## config.mk

```make
export PLATFORM = ihp-sg13g2
export DESIGN_NAME = dmem_lsu
export DESIGN_NICKNAME = d
export VERILOG_FILES = /design/src/rtl/dmem_lsu_pkg.sv /design/src/rtl/lsu_align.sv /design/src/rtl/dmem_lsu.sv
export SDC_FILE = /design/constraint.sdc
export NUM_CORES = 1
export LEC_CHECK = 0
export BUFFER_PORTS_ARGS = -buffer_cell sg13g2_buf_2
export CAP_MARGIN = 10
export CORE_ASPECT_RATIO = 0.9
export CORE_MARGIN = 20
export CORE_UTILIZATION = 46
export CTS_CLUSTER_SIZE = 4
export DETAILED_ROUTE_END_ITERATION = 10
export GPL_TIMING_DRIVEN = 0
export PLACE_DENSITY = 0.88
export SLEW_MARGIN = 40
export SYNTH_ARGS = -nofsm -noshare
export SYNTH_HDL_FRONTEND = slang
export SYNTH_HIERARCHICAL = 1
export SYNTH_SLANG_ARGS = --single-unit
```

## constraint.sdc

```tcl
create_clock -name clock -period 1.1 [get_ports clock]
set_clock_uncertainty 0.1 [all_clocks]
set_input_delay 0.055 -clock clock [delete_from_list [all_inputs] [get_ports clock]]
set_output_delay 0.055 -clock clock [all_outputs]
set_load 0.05 [all_outputs]
```

## src/rtl/dmem_lsu_pkg.sv

```systemverilog
// Shared types for the data-memory load/store unit: access size encoding, FSM states, alignment helpers.
// Latency: n/a (types and pure functions only).
// Backpressure: n/a. The ACC1 state exists only when DMEM_LSU_MISALIGN_EN is defined.
package dmem_lsu_pkg;

  // Access size as carried on req_size; 2'b11 is the illegal encoding
  typedef enum logic [1:0] {
    SZ_BYTE = 2'b00,
    SZ_HALF = 2'b01,
    SZ_WORD = 2'b10
  } size_e;

  // Control states; ACC1 is the second beat of a split misaligned access
  typedef enum logic [1:0] {
    IDLE = 2'b00,
    ACC0 = 2'b01,
    ERR  = 2'b10
`ifdef DMEM_LSU_MISALIGN_EN
    , ACC1 = 2'b11
`endif
  } state_e;

  function automatic logic is_illegal(input logic [1:0] size);
    return size == 2'b11;
  endfunction

  // Half on an odd byte, or word off a word boundary, straddles two lanes groups
  function automatic logic is_misaligned(input logic [1:0] size, input logic [1:0] off);
    return ((size == SZ_HALF) && off[0]) || ((size == SZ_WORD) && (off != 2'b00));
  endfunction

endpackage

```

## src/rtl/lsu_align.sv

```systemverilog
// Lane steering for the LSU: store byte-enable/data placement and load extract/extension.
// Latency: purely combinational.
// Backpressure: none; outputs follow inputs.
module lsu_align
  import dmem_lsu_pkg::*;
(
  input  logic [1:0]  st_size,
  input  logic [1:0]  st_off,
  input  logic [31:0] st_wdata,
  output logic [7:0]  st_mask,
  output logic [63:0] st_data,
  input  logic [1:0]  ld_size,
  input  logic [1:0]  ld_off,
  input  logic        ld_unsigned,
  input  logic [63:0] ld_raw,
  output logic [31:0] ld_data
);

  logic [3:0]  base_mask;
  logic [31:0] ld_shift;
  logic        ext;

  // Store side: mask/data over two adjacent words so a straddling access can take the high half
  always_comb begin
    base_mask = 4'b1111;
    case (st_size)
      SZ_BYTE: base_mask = 4'b0001;
      SZ_HALF: base_mask = 4'b0011;
      default: base_mask = 4'b1111;
    endcase
    st_mask = {4'b0000, base_mask} << st_off;
    if (st_size == SZ_BYTE)
      st_data = {32'h0, {4{st_wdata[7:0]}}};
    else
      st_data = {32'h0, st_wdata} << {st_off, 3'b000};
  end

  // Load side: shift the addressed byte to lane 0, then truncate and extend
  always_comb begin
    ld_shift = 32'(ld_raw >> {ld_off, 3'b000});
    ext      = ~ld_unsigned;
    case (ld_size)
      SZ_BYTE: ld_data = {{24{ext & ld_shift[7]}}, ld_shift[7:0]};
      SZ_HALF: ld_data = {{16{ext & ld_shift[15]}}, ld_shift[15:0]};
      default: ld_data = ld_shift;
    endcase
  end

endmodule

```

## src/rtl/dmem_lsu.sv

```systemverilog
// Load/store unit: byte-addressed core requests onto a word-wide memory; DMEM_LSU_MISALIGN_EN enables split misaligned accesses.
// Latency: aligned response 1 cycle after acceptance; rejected access and split access respond 2 cycles after acceptance.
// Backpressure: req_ready is high only in IDLE, so a single access is in flight at any time.
module dmem_lsu
  import dmem_lsu_pkg::*;
#(
  parameter int ADDR_W = 12
) (
  input  logic              clock,
  input  logic              resetn,
  input  logic              req_valid,
  output logic              req_ready,
  input  logic [31:0]       req_addr,
  input  logic              req_we,
  input  logic [1:0]        req_size,
  input  logic              req_unsigned,
  input  logic [31:0]       req_wdata,
  output logic              resp_valid,
  output logic [31:0]       resp_rdata,
  output logic              resp_err,
  output logic [ADDR_W-1:0] mem_address,
  output logic [3:0]        mem_byteena,
  output logic [31:0]       mem_data,
  output logic              mem_enable,
  output logic              mem_wren,
  input  logic [31:0]       mem_q
);

  state_e      state_q, state_d;
  logic [1:0]  size_q, off_q;
  logic        uns_q, we_q, err_arm_q;
  logic        accept, reject;
  logic [1:0]  req_off;
  logic [1:0]  st_size, st_off;
  logic [31:0] st_wdata;
  logic [7:0]  st_mask;
  logic [63:0] st_data;
  logic [63:0] ld_raw;
  logic [31:0] ld_data;
  logic        unused_addr;

  assign req_off     = req_addr[1:0];
  assign req_ready   = resetn && (state_q == IDLE);
  assign accept      = req_ready && req_valid;
  assign unused_addr = ^req_addr[31:ADDR_W+2];

`ifdef DMEM_LSU_MISALIGN_EN
  logic              split, split_q;
  logic [ADDR_W-1:0] word_q;
  logic [31:0]       wdata_q, q0_q;

  assign split    = is_misaligned(req_size, req_off) && !is_illegal(req_size);
  assign reject   = is_illegal(req_size);
  // The second beat re-steers from the registered request, not the live port
  assign st_size  = (state_q == IDLE) ? req_size  : size_q;
  assign st_off   = (state_q == IDLE) ? req_off   : off_q;
  assign st_wdata = (state_q == IDLE) ? req_wdata : wdata_q;
  assign ld_raw   = (state_q == ACC1) ? {mem_q, q0_q} : {32'h0, mem_q};
`else
  logic unused_hi;

  assign reject    = is_illegal(req_size) || is_misaligned(req_size, req_off);
  assign st_size   = req_size;
  assign st_off    = req_off;
  assign st_wdata  = req_wdata;
  assign ld_raw    = {32'h0, mem_q};
  assign unused_hi = ^{st_mask[7:4], st_data[63:32]};
`endif

  lsu_align u_align (
    .st_size     (st_size),
    .st_off      (st_off),
    .st_wdata    (st_wdata),
    .st_mask     (st_mask),
    .st_data     (st_data),
    .ld_size     (size_q),
    .ld_off      (off_q),
    .ld_unsigned (uns_q),
    .ld_raw      (ld_raw),
    .ld_data     (ld_data)
  );

  // Memory strobes: first beat straight from the port on acceptance, second beat from registered fields
  always_comb begin
    mem_enable  = 1'b0;
    mem_wren    = 1'b0;
    mem_address = '0;
    mem_byteena = 4'b0000;
    mem_data    = 32'h0;
    if (accept && !reject) begin
      mem_enable  = 1'b1;
      mem_wren    = req_we;
      mem_address = req_addr[ADDR_W+1:2];
      mem_byteena = req_we ? st_mask[3:0] : 4'b1111;
      mem_data    = st_data[31:0];
    end
`ifdef DMEM_LSU_MISALIGN_EN
    if ((state_q == ACC0) && split_q) begin
      mem_enable  = 1'b1;
      mem_wren    = we_q;
      mem_address = word_q + 1'b1;
      mem_byteena = we_q ? st_mask[7:4] : 4'b1111;
      mem_data    = st_data[63:32];
    end
`endif
  end

  // Response pulse; stores and errors return zero data
  always_comb begin
    resp_valid = 1'b0;
    resp_err   = 1'b0;
    resp_rdata = 32'h0;
    case (state_q)
      ACC0: begin
`ifdef DMEM_LSU_MISALIGN_EN
        resp_valid = !split_q;
`else
        resp_valid = 1'b1;
`endif
        if (resp_valid && !we_q) resp_rdata = ld_data;
      end
`ifdef DMEM_LSU_MISALIGN_EN
      ACC1: begin
        resp_valid = 1'b1;
        if (!we_q) resp_rdata = ld_data;
      end
`endif
      ERR: begin
        resp_valid = err_arm_q;
        resp_err   = err_arm_q;
      end
      default: ;
    endcase
  end

  // Next-state: ERR holds one silent cycle before reporting
  always_comb begin
    state_d = state_q;
    case (state_q)
      IDLE: if (accept) state_d = reject ? ERR : ACC0;
`ifdef DMEM_LSU_MISALIGN_EN
      ACC0: state_d = split_q ? ACC1 : IDLE;
      ACC1: state_d = IDLE;
`else
      ACC0: state_d = IDLE;
`endif
      ERR:  if (err_arm_q) state_d = IDLE;
      default: state_d = IDLE;
    endcase
  end

  // State and captured request fields; reset aborts any access in flight
  always_ff @(posedge clock or negedge resetn) begin
    if (!resetn) begin
      state_q   <= IDLE;
      size_q    <= 2'b00;
      off_q     <= 2'b00;
      uns_q     <= 1'b0;
      we_q      <= 1'b0;
      err_arm_q <= 1'b0;
`ifdef DMEM_LSU_MISALIGN_EN
      split_q   <= 1'b0;
      word_q    <= '0;
      wdata_q   <= 32'h0;
      q0_q      <= 32'h0;
`endif
    end else begin
      state_q   <= state_d;
      err_arm_q <= (state_q == ERR) && !err_arm_q;
      if (accept) begin
        size_q <= req_size;
        off_q  <= req_off;
        uns_q  <= req_unsigned;
        we_q   <= req_we;
`ifdef DMEM_LSU_MISALIGN_EN
        split_q <= split;
        word_q  <= req_addr[ADDR_W+1:2];
        wdata_q <= req_wdata;
`endif
      end
`ifdef DMEM_LSU_MISALIGN_EN
      if (state_q == ACC0) q0_q <= mem_q;
`endif
    end
  end

endmodule

```

# After elaboration in Yosys (flattened, before gate mapping)
# Index checks and enable logic that the tools add are counted.
# classes
shifts,3
n_div,0
muxes,17
n_lt_le_gt_ge,0
eq_ne,8
n_reduce_logical,15
bitwise_logic,3
n_mul,0
n_addsub,0
# ops
operator,n
32-bit 2-to-1 mux,4
32-bit case mux with 2 select lines,1
32-bit by 5-bit << shifter with 32-bit output,1
32-bit by 5-bit >> shifter with 32-bit output,1
12-bit 2-to-1 mux,1
4-bit 2-to-1 mux,2
4-bit case mux with 2 select lines,1
"2-bit by 1-bit == test with 1-bit output, second input constant",3
"2-bit == test, second input constant",3
1-bit logical AND,6
2-bit zero test,3
2-bit 2-to-1 mux,3
"2-bit != test, second input constant",2
2-bit case mux with 2 select lines,1
4-bit by 2-bit << shifter with 4-bit output,1
1-bit 2-to-1 mux,3
1-bit bitwise AND,2
1-bit zero test,2
1-bit logical OR,2
1-bit case mux with 2 select lines,1
2-bit AND reduction,1
2-bit nonzero test,1
1-bit NOT,1
# word_totals
mem_count,0
mem_bits_ro,0
register_bits,9
ramBits,0
latch_bits,0
output_inout_bits,85

# Logic depth before layout (Yosys ltp)
# Gate-level depths: netlist of the first run.
# logic_depth
word_depth,7
ltp_mapped,8

# By module
# Netlist of the first run, hierarchy kept.
# by_module_without_submodules
mod,area_each_um2,cells_each,n_inst
lsu_align,3661.8,277,1
dmem_lsu,2342.4,178,1

# Worst setup path after synthesis of the first run
# Ideal clock, no wire load.
# synth_path
path_type,input port to output port
from,input port req_addr[1]
to,output port mem_byteena[3]
path_stages,7
arrival_time_ns,1.133
setup_slack_ns,-0.188
n_path_buf,3
cell_sequence,buf_2 > buf_1 > buf_1 > o21ai_1 > nand2b_1 > nor2_1 > nor3_1
# synth_between
elab_cells_between_ends,9
classes_between,shift (1); mux (2); reduce/logical (6)
# synth_rtl
element,line,source
"start, declared",dmem_lsu.sv:13,"input logic [31:0] req_addr,"
4-bit by 2-bit << shifter with 4-bit output,lsu_align.sv:31,"st_mask = {4'b0000, base_mask} << st_off;"
named net st_mask[3],dmem_lsu.sv:36,logic [7:0] st_mask;
4-bit 2-to-1 mux,dmem_lsu.sv:94,mem_byteena = req_we ? st_mask[3:0] : 4'b1111;
4-bit 2-to-1 mux,dmem_lsu.sv:90,if (accept && !reject) begin
"end, declared",dmem_lsu.sv:22,"output logic [3:0] mem_byteena,"
# The timed path passes the listed nets, and every way through them passes these cells.

# Worst setup path in the final report of the first run
# layout_path
from,register off_q[1]
to,output port resp_rdata[25]
# layout_between
elab_chain_len,5
elab_cells_between_ends,6
classes_between,shift (1); mux (3); bitwise (2)
# layout_lines
element,line,source
"start, declared",dmem_lsu.sv:30,"logic [1:0] size_q, off_q;"
"start signal, assigned",dmem_lsu.sv:172,off_q <= req_off;
32-bit by 5-bit >> shifter with 32-bit output *,lsu_align.sv:40,"ld_shift = 32'(ld_raw >> {ld_off, 3'b000});"
1-bit bitwise AND (on tied branches),"lsu_align.sv:44, lsu_align.sv:43",
32-bit case mux with 2 select lines *,lsu_align.sv:42,case (ld_size)
named net ld_data[25],dmem_lsu.sv:39,logic [31:0] ld_data;
32-bit 2-to-1 mux *,dmem_lsu.sv:120,if (resp_valid && !we_q) resp_rdata = ld_data;
32-bit 2-to-1 mux *,dmem_lsu.sv:113,case (state_q)
"end, declared",dmem_lsu.sv:19,"output logic [31:0] resp_rdata,"
# The timed path passes the listed nets; every way through them passes the cells marked *.

==> impl_metrics.tcl, run 1 <==
set metrics [dict create \
    final_core_utilization 0.924 \
    report.final.hold_viol_count 0 \
    timing.critical_path.mode_cell "buf_8" \
    post-route-period-util 1.45 \
    drt_wl_total_um 29000 \
    floorplan.die.height_um 143 \
    synthCells 397 \
    top_level_ports 188 \
    postSynthAreaPerCell_um2 13.7 \
    finalMaxSlewViolations 0 \
    design_area_um2 10400 \
    grt_pass1_wl_um 37500 \
    setup_ws_ps -495 \
    yosysWarningCount 4 \
    worst_slew_pin_slew_ps 411 \
    worst-endpoint-required_ps 940 \
    initialDrtViolationCount 711 \
    peakVddDrop_v 0.00951 \
    end_kind "output port" \
    post_route_cells_drive_above_1_share 0.498 \
    core-area_um2 11200 \
    failed_checks "setup timing" \
    power_density_nw_per_um2 626 \
    n_tap_cell 0 \
    io_buffers 169 \
    count_of_nets_after_finishing 805 \
    relSlewSlack 0.836 \
    clock_buffer_depth 2 \
    fin_crit_ps 1600 \
    maximum_number_of_pins_on_one_net_before_global_route_repair 9 \
    max_freq_ghz 0.627 \
    core.rowCount 26 \
    power.static_leakage_nw 229 \
    number_of_remaining_drc_errors 0 \
    clock_pin_slew_worst_setup_and_hold_paths_ps 50 \
    via_count 5095 \
    cts_tree "done" \
    run_status "finished, violations left" \
    netlist_area_um2 5420 \
    type_of_the_worst_setup_path "reg -> out" \
    initial_standard_cell_utilization_of_the_core 0.483 \
    wire_per_inst_um 41.4 \
    global_route_total_usage_across_every_layer 0.156 \
    hp-start "req_addr[1]" \
    cts_buffers 3 \
    finalSetupViolCount 87 \
    worstPathMaxFanout 8 \
    timing.hold.worst.class "in -> reg" \
    rsz0062_at_grt "true" \
    regToRegStartpoint "state_q[0]" \
    worstPathArrival_ps 1440 \
    drt-vias-per-instance 7.27 \
    postPlaceCellArea_um2 7610 \
    die_w_um 154 \
    worstPathCellList "mux2_2 -> a21oi_2 -> nor4_2 -> buf_8 -> buf_16 -> a21o_1 -> and2_2 -> buf_8" \
    cp_slowest_cell "dfrbpq_2" \
    antenna_left 0 \
    multiInputGateArea_um2 4230 \
    cts-htree-levels 1 \
    maxCapViolCount 0 \
    pins_over_their_fanout_limit 0 \
    timing.critical_path.from "off_q[1]" \
    antennaDiodeCount 0 \
    filler_cell_count 212 \
    area_growth_syn_to_layout_pct 91.3 \
    fp.dieArea_um2 22100 \
    antenna_violations_before_repair 0 \
    drt-pass1-iter-count 5 \
    clock_sinks 9 \
    insertion_delay_ps 180 \
    worstSetupStartpointType "flip-flop" \
    detailedPlacementHpwl_um 15700 \
    grt_pass1_vias 4531 \
    leftover_overflow_at_the_end_of_global_routing 0 \
    routabilityCongestion 0.608 \
    clockRootBuffer "buf_4" \
    max_stage_delay_ps 240 \
    ff_latch_area_um2 450 \
]
[power breakdown]
part,internal [mW],switching [mW]
registers,0.653,0.129
logic,3.13,2.38
clock network,0.103,0.100
total,3.89,2.61
[layout make-up]
cell class                      count  share of cell area
Buffer                             37              0.0460
Clock buffer                        3             0.00420
Timing Repair Buffer              264               0.441
Multi-Input combinational cell    293               0.408
Tie cell                           46              0.0322
Inverter                           48              0.0255
Sequential cell                     9              0.0434
Clock inverter                      1            0.000525
[stage by stage]
stage | setup slack (ps) | instances | hold slack [ps] | TNS [ps] | total power [mW]
after global routing | -537 | 701 | 3.56 | -30750 | 6.62
final | -495 | 701 | 5.95 | -27670 | 6.50
after CTS | -354 | 693 | 16.1 | -18120 | 5.73
after floorplan | -135 | 442 | 52.0 | -2180 | 3.61
after global placement | -348 | 611 | 148 | -10270 | 4.18
after detailed placement | -807 | 650 | 151 | -39950 | 4.44
[cell usage in the layout, fill, tap and decap left out, types with 2 or more instances in the layout]
cell type and n:
buf_4 18, buf_16 23, tielo 46, inv_2 2, dfrbpq_2 5, o21ai_1 26
or2_1 3, mux2_1 15, nor2b_1 27, a21oi_1 6, a22oi_1 31, inv_1 47
nand2b_2 2, nor2_1 11, and2_2 26, nor3_2 49, dfrbpq_1 4, nand2b_1 2
buf_2 107, dlygate4sd3_1 2, nor2_2 6, mux4_1 28, buf_1 52, a21o_1 25
mux2_2 6, and2_1 10, buf_8 102, nor3_1 2, nand2_1 12
[flip-flops by register name, summed over array words and instances (netlist names)]
register,flops
off_q,2
err_arm_q,1
state_q,2
size_q,2
uns_q,1
we_q,1
[what timing repair did]
| action | CTS | global route |
|---|---|---|
| hold buffers | 2 | 0 |
| endpoints found under the setup margin | 85 | 86 |
| pin swaps | 31 | 29 |
| resized for setup | 275 | 49 |
| setup buffers | 41 | 23 |
| hold endpoints to repair | 2 | 0 |
[critical path, delay by kind of cell (launching register included)]
| family | cells | cell delay, ps |
|---|---|---|
| simple gates | 2 | 370 |
| buf+inv | 3 | 310 |
| flops | 1 | 240 |
| mux | 1 | 190 |
| compound gates | 2 | 150 |
[path summary, 6_finish.rpt]
path,to,slack (ps),cells past startpoint
max,resp_rdata[25],-500,8
min,off_q[1],6,2
max reg2reg,size_q[0],-80,8
min reg2reg,err_arm_q,200,1
max in group asynchronous,uns_q,610,2
min in group asynchronous,state_q[0],120,2
[metal layers]
layer   wire length, um  vias up  part of all wire  global-route usage
Metal5               67        -            0.0023                   0
Metal2            12800     2412              0.44               0.421
Metal1                -     1983                 -                   -
Metal4             5510       16              0.19              0.0339
Metal3            10700      684              0.37               0.204
(Power assumes the default switching activity.)
==> inputs of run 2 (changes only) <==
Settings changed: CORE_MARGIN 20 to unset.
==> run 2 against run 1 <==
  * The run still ends with setup timing unresolved
  * Hold slack better by 12 ps
  * Count of clock-buffer cells in the layout stayed put
  * Worst setup slack better by 34 ps
  * Combinational power is 15% lower
  * Register-to-register slack better by 130 ps
  * Non-clock buffer count is 25 lower
  * Utilization is 7.4 points lower
==> impl_metrics.tcl, run 2 (synthesized netlist as in run 1, its figures left out) <==
set metrics [dict create \
    run_status "finished, violations left" \
    failed_checks "setup timing" \
    via_count 4602 \
    floorplan.die.height_um 138 \
    antenna_violations_before_repair 0 \
    leftover_overflow_at_the_end_of_global_routing 0 \
    route.metal3.wl_um 8620 \
    grt_pass1_vias 4261 \
    routabilityCongestion 0.585 \
    worst_slew_pin_slew_ps 387 \
    antennaDiodeCount 0 \
    clock_sinks 9 \
    wl_metal2_um 11700 \
    clock_buffer_depth 2 \
    end_kind "output port" \
    top_regs "off_q: 2 flops, size_q: 2 flops, state_q: 2 flops" \
    leading_cell_types_in_the_layout_fill_and_taps_excluded "108 x buf_2, 104 x buf_8, 49 x nor3_2" \
    maxCapViolCount 0 \
    fp.dieArea_um2 20600 \
    drt_wl_total_um 24100 \
    cts-htree-levels 1 \
    fin_crit_ps 1560 \
    number_of_remaining_drc_errors 0 \
    post_route_cells_drive_above_1_share 0.487 \
    power.static_leakage_nw 243 \
    filler_cell_count 346 \
    relSlewSlack 0.846 \
    insertion_delay_ps 180 \
    clock_pin_slew_worst_setup_and_hold_paths_ps 50 \
    mostFrequentLayoutCell "buf_2" \
    finalMaxSlewViolations 0 \
    dp.cells 650 \
    finalSetupViolCount 82 \
    timing.hold.worst.class "in -> reg" \
    final_core_utilization 0.850 \
    pins_over_their_fanout_limit 0 \
    clockRootBuffer "buf_4" \
    top_level_ports 188 \
    detailedPlacementHpwl_um 15200 \
    fin_worst_hold_slack_ps 18.0 \
    cts_buffers 3 \
    setup_ws_ps -461 \
    grt_pass1_wl_um 33900 \
    detailedPlace.worstSlack_ps -743 \
    worstPathArrival_ps 1410 \
    rsz0062_at_grt "true" \
    maximum_number_of_pins_on_one_net_before_global_route_repair 9 \
    die_w_um 149 \
    peakVddDrop_v 0.00882 \
    max_freq_ghz 0.641 \
    post-route-period-util 1.42 \
    report.final.hold_viol_count 0 \
    drt-vias-per-instance 6.81 \
    initial_standard_cell_utilization_of_the_core 0.485 \
    n_tap_cell 0 \
    routed_wl_metal4_um 3630 \
    worstSetupStartpointType "flip-flop" \
    core.rowCount 26 \
    global_route_total_usage_across_every_layer 0.146 \
    worst-endpoint-required_ps 940 \
    power_density_nw_per_um2 595 \
    io_buffers 169 \
    final_cells 676 \
    wire_per_inst_um 35.6 \
    cts_tree "done" \
    antenna_left 0 \
    area_growth_syn_to_layout_pct 75.2 \
    core-area_um2 11200 \
    count_of_nets_after_finishing 780 \
    worstPathMaxFanout 8 \
    initialDrtViolationCount 658 \
    type_of_the_worst_setup_path "reg -> out" \
    drt-pass1-iter-count 5 \
]
-- run 2: cell types whose count changed in the layout (fill, tap and decap cells not counted), sizes merged --
cell	change
buf	-25
-- run 2: stage by stage --
| step | area [um^2] | total power [mW] | TNS, ps |
|---|---|---|---|
| finish | 9500 | 5.65 | -27480 |
| CTS | 9370 | 5.29 | -19380 |
| global route | 9500 | 5.86 | -32020 |
| global placement | 7330 | 4.18 | -10410 |
| floorplan | 5800 | 3.61 | -2180 |
| detailed placement | 7610 | 4.41 | -38140 |
-- run 2: layout make-up --
class,instances,area (um^2),share of cell area
clock inverter,1,5.44,0.000573
multi-input combinational,293,4210,0.443
tie,46,334,0.0351
buffer,40,517,0.0544
timing repair buffer,236,3680,0.387
clock buffer,3,43.5,0.00458
inverter,48,263,0.0277
sequential,9,448,0.0472
-- run 2: final timing paths --
| kind | startpoint | to | slack, ps | depth (start not counted) |
|---|---|---|---|---|
| max reg2reg | state_q[0] | size_q[0] | 50 | 5 |
| max | off_q[1] | resp_rdata[24] | -460 | 8 |
| min reg2reg | err_arm_q | err_arm_q | 190 | 1 |
| min | req_addr[1] | off_q[1] | 20 | 2 |
| min in group asynchronous | resetn | uns_q | 100 | 2 |
| max in group asynchronous | resetn | state_q[1] | 680 | 2 |
-- run 2: worst max-delay path, stage by stage, from the launching register on --
cell and delay (ps):
dfrbpq_2 240, mux2_2 180, a21oi_2 40, nor4_2 240, buf_8 140, buf_16 70, a21o_1 70, and2_2 130
buf_8 100
-- run 2: power by group --
group	internal, mW	switching, mW	total, mW
Combinational	2.65	2.04	4.69
Clock	0.103	0.0935	0.197
Sequential	0.652	0.114	0.766
-- run 2: routing by layer --
layer / global-route usage / up-vias / part of all wire
Metal1: - / 1935 / -
Metal4: 0.0238 / 16 / 0.15
Metal5: 0.00175 / - / 0.0040
Metal2: 0.397 / 2141 / 0.49
Metal3: 0.186 / 510 / 0.36
-- run 2: repair_timing --
| item | CTS | global route |
|---|---|---|
| endpoints found under the setup margin | 85 | 82 |
| setup buffers | 19 | 7 |
| resized for setup | 245 | 20 |
| pin swaps | 18 | 12 |
| hold endpoints to repair | 2 | 0 |
| hold buffers | 2 | 0 |
==> inputs of run 3 (changes only) <==
Settings changed: CORE_ASPECT_RATIO 0.9 to 2, REMOVE_ABC_BUFFERS set to 1.
==> run 3 against run 2 <==
  * The run still ends with setup timing unresolved
  * Die area grew 2.2%
  * Final area up 7.2%
  * Sequential power grew 2%
  * Register-to-register slack worse by 150 ps
  * Fmax is 0.82% lower
  * Critical path type unchanged
  * Flip-flop and latch count did not move
  * Utilization up 3.3 points
  * Clock power rose by 57%
==> impl_metrics.tcl, run 3 (synthesized netlist as in run 1, its figures left out) <==
set metrics [dict create \
    clock_buffer_depth 2 \
    cts_hold_repair.buffers 0 \
    endpoint_of_the_worst_hold_timing_path "uns_q" \
    power.static_leakage_nw 251 \
    power_density_nw_per_um2 618 \
    r2r_slack_ps -100 \
    leading_cell_types_in_the_layout_fill_and_taps_excluded "114 x buf_8, 98 x buf_2, 51 x nor3_2" \
    top_level_ports 188 \
    maximum_number_of_pins_on_one_net_before_global_route_repair 9 \
    rr_endpoint "off_q[0]" \
    clock_sinks 9 \
    rsz0062_at_grt "true" \
    report.final.hold_viol_count 0 \
    fp.dieArea_um2 21100 \
    max_stage_delay_ps 210 \
    postPlaceCellArea_um2 7160 \
    timing.critical_path.from "off_q[1]" \
    antenna_left 0 \
    regToRegStartpoint "state_q[0]" \
    maxCapViolCount 0 \
    filler_cell_count 288 \
    count_of_nets_after_finishing 783 \
    antennaDiodeCount 0 \
    timing.hold.worst.class "in -> reg" \
    n_tap_cell 0 \
    type_of_the_worst_setup_path "reg -> out" \
    leftover_overflow_at_the_end_of_global_routing 0 \
    worstSetupStartpointType "flip-flop" \
    routabilityCongestion 0.544 \
    top_regs "off_q: 2 flops, size_q: 2 flops, state_q: 2 flops" \
    fin_worst_hold_slack_ps 44.5 \
    detailedPlace.worstSlack_ps -1090 \
    cts_buffers 3 \
    detailedPlacementHpwl_um 14300 \
    peakVddDrop_v 0.00661 \
    via_count 4596 \
    worstPathCellList "buf_8 -> mux2_2 -> a21oi_2 -> nor4_2 -> buf_4 -> buf_8 -> a21o_1 -> and2_2 -> buf_8" \
    core-area_um2 11500 \
    antenna_violations_before_repair 0 \
    failed_checks "setup timing" \
    floorplan.die.height_um 189 \
    finalSetupTns_ps -20820 \
    drt-vias-per-instance 6.77 \
    relSlewSlack 0.866 \
    worst-endpoint-required_ps 940 \
    end_kind "output port" \
    area_growth_syn_to_layout_pct 87.9 \
    hp-start "req_unsigned" \
    insertion_delay_ps 130 \
    finalMaxSlewViolations 0 \
    fin_crit_ps 1570 \
    io_buffers 169 \
    grt_pass1_vias 4022 \
    grt_pass1_wl_um 32100 \
    global_route_total_usage_across_every_layer 0.139 \
    cts-htree-levels 1 \
    wire_per_inst_um 36.8 \
    worst_slew_pin_slew_ps 335 \
    die_w_um 112 \
    initial_standard_cell_utilization_of_the_core 0.470 \
    worst_r2r_path_depth 9 \
    cp_slowest_cell "dfrbpq_2" \
    worstPathArrival_ps 1420 \
    drt_wl_total_um 25000 \
    clock_pin_slew_worst_setup_and_hold_paths_ps 30 \
    finalSetupViolCount 87 \
    post_route_cells_drive_above_1_share 0.504 \
    design_area_um2 10200 \
    clockRootBuffer "buf_8" \
    mostFrequentLayoutCell "buf_8" \
    worstPathMaxFanout 7 \
    cts_tree "done" \
    pins_over_their_fanout_limit 0 \
    setup_ws_ps -474 \
    run_status "finished, violations left" \
    core.rowCount 40 \
    max_freq_ghz 0.635 \
    timing.hold.worst_path_depth 2 \
    number_of_remaining_drc_errors 0 \
    timing.critical_path.mode_cell "buf_8" \
    post-route-period-util 1.43 \
    initialDrtViolationCount 458 \
    drt-pass1-iter-count 5 \
]
[run 3: changes by cell type in the layout (fill, tap and decap cells not counted), moves of 3 or more]
| cell | previous run | this run |
|---|---|---|
| and2_1 | 12 | 18 |
| and2_2 | 24 | 18 |
| buf_1 | 40 | 34 |
| buf_16 | 4 | 18 |
| buf_2 | 108 | 98 |
| buf_4 | 21 | 18 |
| buf_8 | 104 | 114 |
[run 3: worst max path at each step]
stage / endpoint / slack [ps]
final: resp_rdata[28] / -470
after floorplan: mem_byteena[3] / -2190
after global placement: size_q[0] / -2260
after detailed placement: mem_data[13] / -1090
after global routing: resp_rdata[21] / -540
after CTS: resp_rdata[21] / -350
[run 3: timing repair]
item                       in CTS  in global routing
pin swaps                      31                 37
resized for setup             321                 65
setup endpoints to repair      86                 87
hold endpoints to repair        0                  0
setup buffers                  45                 24
[run 3: final cells by class]
| class | count | area [um^2] | area share |
|---|---|---|---|
| clock buffer | 3 | 70.8 | 0.00695 |
| clock inverter | 1 | 5.44 | 0.000534 |
| inverter | 48 | 263 | 0.0258 |
| multi-input combinational | 293 | 4230 | 0.415 |
| sequential | 9 | 450 | 0.0442 |
| tie | 46 | 334 | 0.0328 |
| timing repair buffer | 279 | 4830 | 0.474 |
[run 3: power breakdown]
group	switching [mW]	internal (mW)	total, mW
Combinational	2.16	3.04	5.20
Clock	0.106	0.204	0.310
Sequential	0.128	0.655	0.783
[run 3: stage by stage]
stage          total power [mW]  instances  utilization
5_1_grt                    6.48        679        0.883
2_1_floorplan              3.50        396            -
3_5_place_dp               4.12        626        0.621
4_1_cts                    5.61        668        0.843
6_report                   6.29        679        0.883
3_3_place_gp               4.10        565        0.582
[run 3: critical path, delay by kind of cell, from the launching register on]
family	cells	cell delay [ps]
mux	1	170
buf+inv	4	450
flops	1	210
simple gates	2	330
compound gates	2	130
[run 3: per-layer routing]
layer | vias to the layer above | GRT usage | wire, um
Metal4 | 12 | 0.0168 | 3130
Metal2 | 2211 | 0.396 | 12600
Metal1 | 1945 | - | -
Metal5 | - | 0 | 69
Metal3 | 428 | 0.169 | 9260
